==> config.mk <==
export PLATFORM = ihp-sg13g2
export DESIGN_NAME = muldiv_sequencer
export DESIGN_NICKNAME = d
export VERILOG_FILES = /design/src/rtl/muldiv_sequencer.sv
export SDC_FILE = /design/constraint.sdc
export NUM_CORES = 1
export LEC_CHECK = 0
export ABC_AREA = 0
export BUFFER_PORTS_ARGS = -buffer_cell sg13g2_buf_4
export CAP_MARGIN = 20
export CORE_ASPECT_RATIO = 0.5
export CORE_MARGIN = 20
export CORE_UTILIZATION = 30
export CTS_BUF_LIST = sg13g2_buf_4
export CTS_CLUSTER_DIAMETER = 200
export DETAILED_ROUTE_END_ITERATION = 16
export HOLD_SLACK_MARGIN = 0.12
export SLEW_MARGIN = 15
export SYNTH_ARGS = -nofsm -noshare
export SYNTH_HDL_FRONTEND = slang
export SYNTH_SLANG_ARGS = --single-unit
==> constraint.sdc <==
create_clock -name clk -period 4 [get_ports clk]
set_input_delay 0.6 -clock clk [delete_from_list [all_inputs] [get_ports clk]]
set_output_delay 0.6 -clock clk [all_outputs]
set_load 0.01 [all_outputs]
==> src/rtl/muldiv_sequencer.sv <==
// muldiv_sequencer: iterative RV32M multiply/divide unit with pipeline stall and done pulse
module muldiv_sequencer #(
  parameter int DATA_WIDTH = 32
) (
  input  logic                  clk,
  input  logic                  rst,
  input  logic                  start_i,
  input  logic [2:0]            op_i,
  input  logic [DATA_WIDTH-1:0] srcA_i,
  input  logic [DATA_WIDTH-1:0] srcB_i,
  input  logic                  flush_i,
  output logic                  busy_o,
  output logic                  done_o,
  output logic [DATA_WIDTH-1:0] result_o
);
  typedef enum logic [1:0] {IDLE, CALC, FIX, DONE} state_t;
  state_t state;
  logic [5:0] cnt;
  logic [2:0] op_q;
  logic [31:0] a_q, b_q;
  logic neg_q, neg_r;
  logic [63:0] acc;
  logic a_neg, b_neg, div_zero, div_ovf;
  logic [31:0] a_mag, b_mag, special_res;
  logic [32:0] mul_sum;
  logic [33:0] trial;
  logic [63:0] mul_next, div_next, prod;
  logic [31:0] quo, rem, fix_res;
  // operand sign handling and special-case detection for the op offered in IDLE
  always_comb begin
    a_neg = srcA_i[31] & (op_i[2] ? !op_i[0] : op_i[1:0] != 2'b11);
    b_neg = srcB_i[31] & (op_i == 3'b001 || op_i == 3'b100 || op_i == 3'b110);
    a_mag = a_neg ? -srcA_i : srcA_i;
    b_mag = b_neg ? -srcB_i : srcB_i;
    div_zero = op_i[2] && srcB_i == 32'h0;
    div_ovf = op_i[2] && !op_i[0] && srcA_i == 32'h8000_0000 && srcB_i == 32'hFFFF_FFFF;
    special_res = div_zero ? (op_i[1] ? srcA_i : 32'hFFFF_FFFF) : (op_i[1] ? 32'h0 : 32'h8000_0000);
  end
  // one shift-add multiply step or one restoring-divide step on the shared accumulator
  always_comb begin
    mul_sum = {1'b0, acc[63:32]} + (acc[0] ? {1'b0, a_q} : 33'h0);
    mul_next = {mul_sum, acc[31:1]};
    trial = {1'b0, acc[63:31]} - {2'b00, b_q};
    div_next = trial[33] ? {acc[62:0], 1'b0} : {trial[31:0], acc[30:0], 1'b1};
  end
  // sign correction and result selection applied in FIX
  always_comb begin
    prod = neg_q ? -acc : acc;
    quo = neg_q ? -acc[31:0] : acc[31:0];
    rem = neg_r ? -acc[63:32] : acc[63:32];
    fix_res = op_q == 3'b000 ? prod[31:0] : !op_q[2] ? prod[63:32] : op_q[1] ? rem : quo;
  end
  assign busy_o = (state == IDLE && start_i && !flush_i) || state == CALC || state == FIX;
  // sequencer: accept, iterate 32 times, fix up, pulse done; flush aborts from any state
  always_ff @(posedge clk) begin
    if (rst) begin
      state <= IDLE;
      cnt <= 6'd0;
      op_q <= 3'd0;
      a_q <= 32'h0;
      b_q <= 32'h0;
      neg_q <= 1'b0;
      neg_r <= 1'b0;
      acc <= 64'h0;
      result_o <= '0;
      done_o <= 1'b0;
    end else if (flush_i) begin
      state <= IDLE;
      done_o <= 1'b0;
    end else begin
      case (state)
        IDLE: begin
          done_o <= 1'b0;
          if (start_i) begin
            op_q <= op_i;
            a_q <= a_mag;
            b_q <= b_mag;
            neg_q <= a_neg ^ b_neg;
            neg_r <= a_neg;
            acc <= {32'h0, op_i[2] ? a_mag : b_mag};
            cnt <= 6'd0;
            if (div_zero || div_ovf) begin
              result_o <= special_res;
              done_o <= 1'b1;
              state <= DONE;
            end else begin
              state <= CALC;
            end
          end
        end
        CALC: begin
          acc <= op_q[2] ? div_next : mul_next;
          cnt <= cnt + 6'd1;
          state <= cnt == 6'd31 ? FIX : CALC;
        end
        FIX: begin
          result_o <= fix_res;
          done_o <= 1'b1;
          state <= DONE;
        end
        DONE: begin
          done_o <= 1'b0;
          state <= IDLE;
        end
      endcase
    end
  end
endmodule

==> results of run 1 <==
[layout by cell type, fill, tap and decap left out]
cell type | synthesis | layout
a21o_1 | 34 | 34
a21oi_1 | 235 | 235
a21oi_2 | 1 | 1
a221oi_1 | 88 | 88
a22oi_1 | 72 | 72
and2_1 | 29 | 29
and3_1 | 6 | 6
and4_1 | 4 | 4
buf_1 | 304 | 246
buf_2 | 31 | 2
buf_4 | 16 | 153
buf_8 | 6 | 1
dfrbpq_1 | 174 | 174
inv_1 | 93 | 107
inv_2 | 1 | 1
mux2_1 | 32 | 32
nand2_1 | 258 | 258
nand2b_1 | 58 | 58
nand2b_2 | 4 | 4
nand3_1 | 63 | 63
nand3b_1 | 11 | 11
nand4_1 | 34 | 34
nor2_1 | 371 | 371
nor2_2 | 1 | 1
nor2b_1 | 38 | 38
nor2b_2 | 2 | 2
nor3_1 | 88 | 88
nor3_2 | 4 | 4
nor4_1 | 23 | 23
nor4_2 | 11 | 11
o21ai_1 | 258 | 258
or2_1 | 42 | 42
or3_1 | 10 | 10
or4_1 | 13 | 13
tiehi | 1 | 174
xnor2_1 | 169 | 169
xor2_1 | 76 | 76
[per-stage QoR]
stage          worst slack, ps  std cells
3_3_place_gp               324       2830
4_1_cts                    537       2893
5_1_grt                    204       2893
2_1_floorplan              821       2835
3_5_place_dp               277       2830
6_report                   476       2893
[cells by family after synthesis]
family	Yosys count	share of synthesized area [%]
mux	32	1.81
buf+inv	452	10.6
other cells	1	0.0226
flops	174	26.5
simple gates	1070	28.2
xor+xnor	245	11.1
compound gates	688	21.7
[registers in the layout (all words and copies together) (netlist names), 2 cells and up]
| register | cells |
|---|---|
| a_q | 32 |
| b_q | 32 |
| state | 2 |
| acc | 64 |
| result_o | 32 |
| cnt | 6 |
| op_q | 3 |
[path summary, 6_finish.rpt]
kind,start,end,slack (ps)
min,b_q[0]$_SDFFE_PP0P_,b_q[0]$_SDFFE_PP0P_,320
max,acc[33]$_SDFFE_PP0P_,acc[47]$_SDFFE_PP0P_,480
max reg2reg,acc[33]$_SDFFE_PP0P_,acc[47]$_SDFFE_PP0P_,480
min reg2reg,b_q[0]$_SDFFE_PP0P_,b_q[0]$_SDFFE_PP0P_,320
[worst max-delay path: cells and delay by family (launching register included)]
family | cells | cell delay [ps]
AND/OR/NAND/NOR | 5 | 1010
flip-flops | 1 | 240
XOR/XNOR | 1 | 90
buffers and inverters | 3 | 630
AO/OA/AOI/OAI | 9 | 1430
[area by class of cell]
class                           instances  area, µm²
Fill cell                            7146      70200
Multi-Input combinational cell       2035      20200
Sequential cell                       174       8520
Timing Repair Buffer                  353       3340
Tie cell                              174       1260
Clock buffer                           49        711
Inverter                               94        513
Clock inverter                         14       76.2
[routing by layer]
metal	share of wire (%)	up-vias	global-route usage [%]
Metal4	7.7	38	0.636
Metal3	47	891	15.0
Metal2	45	8920	20.0
Metal1	-	9384	-
Metal5	0.72	-	0.176
[report_power, final]
part | switching, mW | internal (mW)
clock | 0.511 | 0.461
sequential | 0.0632 | 2.42
combinational | 0.524 | 0.279
==> flow_summary.yaml, run 1 <==
global_routing:
  grtUsageTotal_pct: 8.82
  grt_pass1_wl_um: 139000
  antenna_found_initial: 0
  grt_pass1_vias: 18400
  gr-total-overflow: 0
  grt_max_degree: 17
timing:
  rsz0062_at_grt: "no"
  fanout_violations: 1
  clock.fmax_mhz: 284
  min_period_ps: 3520
  period_share_pct: 88.1
  drv_slew: 0
  hold_ws_ps: 321
  relSlewSlack_pct: 60.9
  finalClockSkew_ps: 30.1
  tns_ps: 0
  tightest_slew_ps: 979
  setup_viol: 0
  finalHoldViolCount: 0
placed_design:
  hpwl_um: 79500
  dpl-instance-area_um2: 33800
  port_buffers: 104
  globalplace.congestion: 0.550
critical_path:
  critical-path-max-stage-delay_ps: 280
  start_kind: "flop"
  reg2reg_depth: 18
  cp-end-kind: "flop"
  required_ps: 4290
  slowest_stage: "nand4_1"
  path_max_fanout: 8
  crit_arrival_ps: 3810
  cp_cell_sequence: "inv_1, a221oi_1, o21ai_1, a21o_1, a21o_1, nand4_1, and3_1, a221oi_1, or4_1, a21o_1, a22oi_1, nor3_1, buf_1, buf_1, a221oi_1, xnor2_1, nand2_1, o21ai_1"
  crit_type: "flop to flop"
pwr:
  leakage_nw: 4480
  ir_worst_vdd_v: 0.00280
  power.total_mw: 4.27
  power_density_nw_per_um2: 123
clock_network:
  cts_max_level: 5
  numCtsBuffers: 49
  cts.hold.buffers_added: 0
  clock-sinks: 174
  cts_tree: "built"
  cts-resized-gates: 0
  clkLatencyLatePin_ps: 450
  clkTransAtPathRegs_ps: 50
  clock_path_buffers: 3
  cts_setup_buffers: 0
  root_buffer: "buf_4"
floorplanning:
  die-area_um2: 136000
  core_area_um2: 105000
  rows: 60
  taps: 0
  num_io_pins: 105
  start_util_pct: 30.6
  die_y_um: 271
  die_x_um: 503
yosys:
  yosysWarnings: 1
  synth_largest_area_cell: "dfrbpq_1"
  syn_area_um2: 32100
  synth.area.top_cells: "dfrbpq_1, nor2_1, xnor2_1, o21ai_1, buf_1"
  yosysMostFrequentCell: "nor2_1"
  ys.flop_type: "dfrbpq_1"
  synth_seq_cells: 174
  synth_commonest_cells: "nor2_1, buf_1, nand2_1, o21ai_1, a21oi_1"
  ys_types: 38
  syn_avg_cell_area_um2: 12.1
  yosysSeqAreaShare_pct: 26.5
  synth_top_area_share_pct: 26.5
  synthCells: 2662
drt:
  wl_metal3_um: 44200
  routed_wirelength_um: 94800
  wl_metal2_um: 42600
  ant_nets: 0
  num_vias: 19200
  drcViolationCount: 0
  wl_per_cell_um: 32.8
  drt_iter0_markers: 1723
  firstDrtPassIters: 6
  viasPerCell: 6.65
  wl_metal4_um: 7340
run_status:
  status: "finished with violations"
  violations: "fanout limit"
finish:
  post-route-cell-area_um2: 34600
  n_antenna_cell: 0
  fin_nets: 2952
  fin_util_pct: 33.0
  area_delta_synth_final_pct: 7.70
  drive_above_1_share_pct: 6.22
hold_path:
  min_delay_path_depth: 2
  hold_path.class: "flop to flop"
run:
  max_cap_viol_count: 0
(Power assumes the default switching activity.)
==> run 2: changes to the inputs <==
--- a/config.mk
+++ b/config.mk
@@ -10,2 +10,4 @@
 export CAP_MARGIN = 20
+export CELL_PAD_IN_SITES_DETAIL_PLACEMENT = 0
+export CELL_PAD_IN_SITES_GLOBAL_PLACEMENT = 1
 export CORE_ASPECT_RATIO = 0.5
@@ -17,2 +19,3 @@
 export HOLD_SLACK_MARGIN = 0.12
+export PLACE_DENSITY = 0.63
 export SLEW_MARGIN = 15
--- a/constraint.sdc
+++ b/constraint.sdc
@@ -3,2 +3,2 @@
 set_output_delay 0.6 -clock clk [all_outputs]
-set_load 0.01 [all_outputs]
+set_load 0.02 [all_outputs]
==> flow_summary.yaml, run 2 (same netlist as run 1, synthesis figures left out) <==
run_status:
  status: "finished with violations"
  violations: "fanout limit"
critical_path:
  slowest_stage: "nand3b_1"
  cp_common_cell: "nor4_2"
  crit_arrival_ps: 3940
  rrSetupSlack_ps: 360
  required_ps: 4300
  crit_type: "flop to flop"
  start_kind: "flop"
  path_max_fanout: 7
  cp_cell_sequence: "or4_1, or4_1, nor4_2, nand4_1, nor4_2, nand4_1, nor4_2, nand3b_1, nand2b_1, buf_4, buf_1, o21ai_1, xor2_1, nand2_1, a22oi_1, a21oi_1"
  critical-path-max-stage-delay_ps: 310
  cpLargestDelayFamily: "simple AND/OR/NAND/NOR gates"
  cp-end-kind: "flop"
  worst-path-buf-inv: 2
placed_design:
  hpwl_um: 87900
  place_ws_ps: 81.6
  port_buffers: 104
  globalplace.congestion: 0.527
clock_network:
  cts-resized-gates: 0
  clock-sinks: 174
  cts_setup_buffers: 0
  root_buffer: "buf_4"
  clkLatencyLatePin_ps: 440
  numCtsBuffers: 49
  clock_path_buffers: 3
  cts.hold.buffers_added: 0
  cts_tree: "built"
  clkTransAtPathRegs_ps: 60
  cts_max_level: 5
global_routing:
  antenna_found_initial: 1
  gr-total-overflow: 0
  grt_pass1_wl_um: 149000
  grt_pass1_vias: 18900
  grtUsageTotal_pct: 9.80
  grt_max_degree: 17
drt:
  wl_metal3_um: 55900
  highest_layer: "Metal5"
  firstDrtPassIters: 4
  ant_nets: 0
  num_vias: 18600
  drcViolationCount: 0
  viasPerCell: 6.39
  wl_per_cell_um: 35.9
  drt_iter0_markers: 1221
  wl_metal2_um: 45500
  wl_metal4_um: 3010
  routed_wirelength_um: 105000
finish:
  fin_nets: 2971
  nFillCells: 7192
  largest_register_ff_count: 64
  drive_above_1_share_pct: 6.49
  most-common-layout-cells: "nor2_1, nand2_1, o21ai_1"
  layout_commonest_cell: "nor2_1"
  area_delta_synth_final_pct: 8.33
  n_antenna_cell: 0
  fin_util_pct: 33.2
  regMostFlops: "acc"
timing:
  period_share_pct: 91.1
  tns_ps: 0
  relSlewSlack_pct: 61.0
  min_period_ps: 3640
  finalClockSkew_ps: 19.4
  drv_slew: 0
  fanout_violations: 1
  tightest_slew_ps: 978
  clock.fmax_mhz: 274
  setup_ws_ps: 356
  finalHoldViolCount: 0
  rsz0062_at_grt: "no"
  setup_viol: 0
floorplanning:
  rows: 60
  die_x_um: 503
  core_area_um2: 105000
  die-area_um2: 136000
  taps: 0
  die_y_um: 271
  start_util_pct: 30.6
  num_io_pins: 105
pwr:
  ir_worst_vdd_v: 0.00509
  leakage_nw: 4460
  power_density_nw_per_um2: 123
run:
  max_cap_viol_count: 0
hold_path:
  hold_path.class: "flop to flop"
[run 2: cell type report]
cell class / count / area (µm²) / share of cell area, %
clock buffers: 49 / 711 / 2.04
clock inverters: 14 / 76.2 / 0.219
inverters: 94 / 513 / 1.48
multi-input cells: 2035 / 20200 / 58.0
flip-flops and latches: 174 / 8520 / 24.5
tie cells: 174 / 1260 / 3.63
repair buffers: 372 / 3540 / 10.2
[run 2: path summary, 6_finish.rpt]
kind / start / to / depth (start not counted)
setup reg to reg: acc[1]$_SDFFE_PP0P_ / result_o[9]$_SDFFE_PP0P_ / 16
hold reg to reg: a_q[21]$_SDFFE_PP0P_ / a_q[21]$_SDFFE_PP0P_ / 2
hold / removal: a_q[21]$_SDFFE_PP0P_ / a_q[21]$_SDFFE_PP0P_ / 2
setup / recovery: acc[1]$_SDFFE_PP0P_ / result_o[9]$_SDFFE_PP0P_ / 16
[run 2: worst min-delay path, cell delays in order, from the launching register on]
cell      delay [ps]
dfrbpq_1         190
a21oi_1           70
nor2_1            30
[run 2: metal layers]
layer / up-vias / global-route usage (%)
Metal4: 13 / 0.0154
Metal1: 9416 / -
Metal5: - / 0
Metal2: 8670 / 19.8
Metal3: 500 / 19.3
[run 2: stage by stage]
| step | hold slack [ps] | std cells | power, mW | instance area [µm²] |
|---|---|---|---|---|
| detailed placement | 303 | 2849 | 3.31 | 34000 |
| global placement | 293 | 2849 | 3.31 | 34000 |
| global route | 253 | 2912 | 4.46 | 34800 |
| finish | 319 | 2912 | 4.30 | 34800 |
| CTS | 285 | 2912 | 4.29 | 34800 |
| floorplan | 286 | 2835 | 3.03 | 33400 |
[run 2: power by group]
part | switching [mW] | total [mW] | internal (mW)
logic | 0.527 | 0.810 | 0.283
clock network | 0.533 | 0.999 | 0.461
registers | 0.0655 | 2.49 | 2.42
total | 1.13 | 4.30 | 3.17
==> run 3: changes to the inputs <==
- PLACE_DENSITY: 0.63 -> 0.65
- clock period: 4 -> 3.2 ns (I/O delays scaled with it)
==> flow_summary.yaml, run 3 (same netlist as run 1, synthesis figures left out) <==
critical_path:
  cp-end-kind: "flop"
  start_kind: "flop"
  required_ps: 3500
  crit_arrival_ps: 3340
  path_max_fanout: 8
  crit_type: "flop to flop"
pwr:
  p_seq_share_pct: 57.7
  p_int_mw: 3.98
  ir_worst_vdd_v: 0.00904
  power.switching_mw: 1.40
  power_density_nw_per_um2: 150
  power.share.clock_pct: 22.9
  p_comb_share_pct: 19.4
  swShare_pct: 26.0
  leakage_nw: 4400
timing:
  finalClockSkew_ps: 27.5
  fanout_violations: 1
  period_share_pct: 94.9
  setup_viol: 0
  tns_ps: 0
  drv_slew: 0
  finalHoldViolCount: 0
  min_period_ps: 3040
  relSlewSlack_pct: 80.8
  tightest_slew_ps: 481
  clock.fmax_mhz: 329
hold_path:
  hold_path.class: "input pin to flop"
global_routing:
  grtUsageTotal_pct: 9.78
  grt_pass1_vias: 19200
  gr-total-overflow: 0
  grt_pass1_wl_um: 150000
  grt_max_degree: 17
  antenna_found_initial: 0
drt:
  num_vias: 19200
  wl_per_cell_um: 34.7
  drt_iter0_markers: 1406
  wl_metal2_um: 46100
  routed_wirelength_um: 105000
  viasPerCell: 6.37
  wl_metal3_um: 53600
  wl_metal4_um: 4290
  highest_layer: "Metal5"
  ant_nets: 0
  firstDrtPassIters: 5
  drcViolationCount: 0
placed_design:
  globalplace.congestion: 0.574
  hpwl_um: 88000
  placed_cells: 2936
  port_buffers: 104
floorplanning:
  taps: 0
  rows: 60
  start_util_pct: 30.6
  die_x_um: 503
  die_y_um: 271
  die-area_um2: 136000
  core_area_um2: 105000
  num_io_pins: 105
finish:
  most-common-layout-cells: "nor2_1, buf_1, o21ai_1"
  finalNonFillerCells: 3018
  regMostFlops: "acc"
  drive_above_1_share_pct: 8.12
  area_delta_synth_final_pct: 11.6
  fin_nets: 3077
  layout_commonest_cell: "nor2_1"
  n_antenna_cell: 0
  largest_register_ff_count: 64
  fin_util_pct: 34.2
clock_network:
  clock_path_buffers: 3
  cts_max_level: 5
  numCtsBuffers: 49
  cts.hold.buffers_added: 0
  clkLatencyLatePin_ps: 450
  clock-sinks: 174
  clkTransAtPathRegs_ps: 60
  root_buffer: "buf_4"
  cts_tree: "built"
run_status:
  violations: "fanout limit"
  status: "finished with violations"
run:
  max_cap_viol_count: 0
==> run 3: cell types whose count changed in the layout (fill, tap and decap cells not counted), moves of 2 or more <==
| cell | delta |
|---|---|
| a21oi_1 | -4 |
| nor3_1 | -4 |
| nor3_2 | +4 |
| buf_1 | +67 |
| a21oi_2 | +4 |
| dfrbpq_1 | -2 |
| buf_2 | +26 |
| dfrbpq_2 | +2 |
| nor4_2 | +3 |
| buf_8 | +5 |
| buf_4 | +8 |
| nor4_1 | -3 |
==> run 3: repair_timing <==
action,4_1_cts,5_1_grt
setup buffers,0,19
pin swaps,0,28
gates resized for setup,1,19
endpoints found under the setup margin,1,34
==> run 3: routing by layer <==
layer | track usage, % | up-vias
Metal1 | - | 9630
Metal2 | 20.2 | 8949
Metal3 | 18.5 | 590
Metal4 | 0.344 | 43
Metal5 | 0.121 | -
==> run 3: layout make-up <==
cell class	count	area (µm²)
clock buffer	49	711
inverter	94	513
tie	174	1260
sequential	174	8530
fill	7178	69000
timing repair buffer	478	4500
multi-input combinational	2035	20300
clock inverter	14	76.2
==> run 3: path summary, 6_finish.rpt <==
check,start,end,slack [ps],cells after the start
hold / removal,rst,op_q[1]$_SDFFE_PP0P_,230,2
hold reg to reg,result_o[31]$_SDFFE_PP0P_,result_o[31]$_SDFFE_PP0P_,320,2
setup / recovery,b_q[0]$_SDFFE_PP0P_,acc[58]$_SDFFE_PP0P_,160,22
setup reg to reg,b_q[0]$_SDFFE_PP0P_,acc[58]$_SDFFE_PP0P_,160,22
==> run 3: through the flow <==
stage | hold slack [ps] | power, mW | cell area (µm²) | setup WS, ps
CTS | 173 | 5.37 | 35600 | 75.7
floorplan | 286 | 3.79 | 33400 | 138
global placement | 296 | 4.16 | 34800 | -111
finish | 227 | 5.39 | 35900 | 162
detailed placement | 309 | 4.16 | 34800 | -148
global route | 137 | 5.60 | 35900 | -12.5
==> run 3: power groups by stage <==
stage	logic [mW]	registers [mW]	clock network (mW)
2_1_floorplan	0.713	3.08	0
3_3_place_gp	1.01	3.15	0
3_5_place_dp	1.01	3.15	0
4_1_cts	1.01	3.11	1.25
5_1_grt	1.14	3.12	1.34
6_report	1.04	3.11	1.23
==> run 3: worst max-delay path, stage by stage (launching register included) <==
cell	delay, ps
dfrbpq_1	220
nor2b_1	160
a221oi_1	100
buf_2	110
o21ai_1	130
a21o_1	180
a21o_1	140
nand4_1	190
buf_1	120
and3_2	110
a221oi_1	140
buf_2	120
or4_1	90
a21o_2	130
a22oi_1	70
nor3_1	180
buf_2	150
buf_8	100
buf_1	90
a221oi_1	90
xor2_1	130
o21ai_1	100
o21ai_1	60
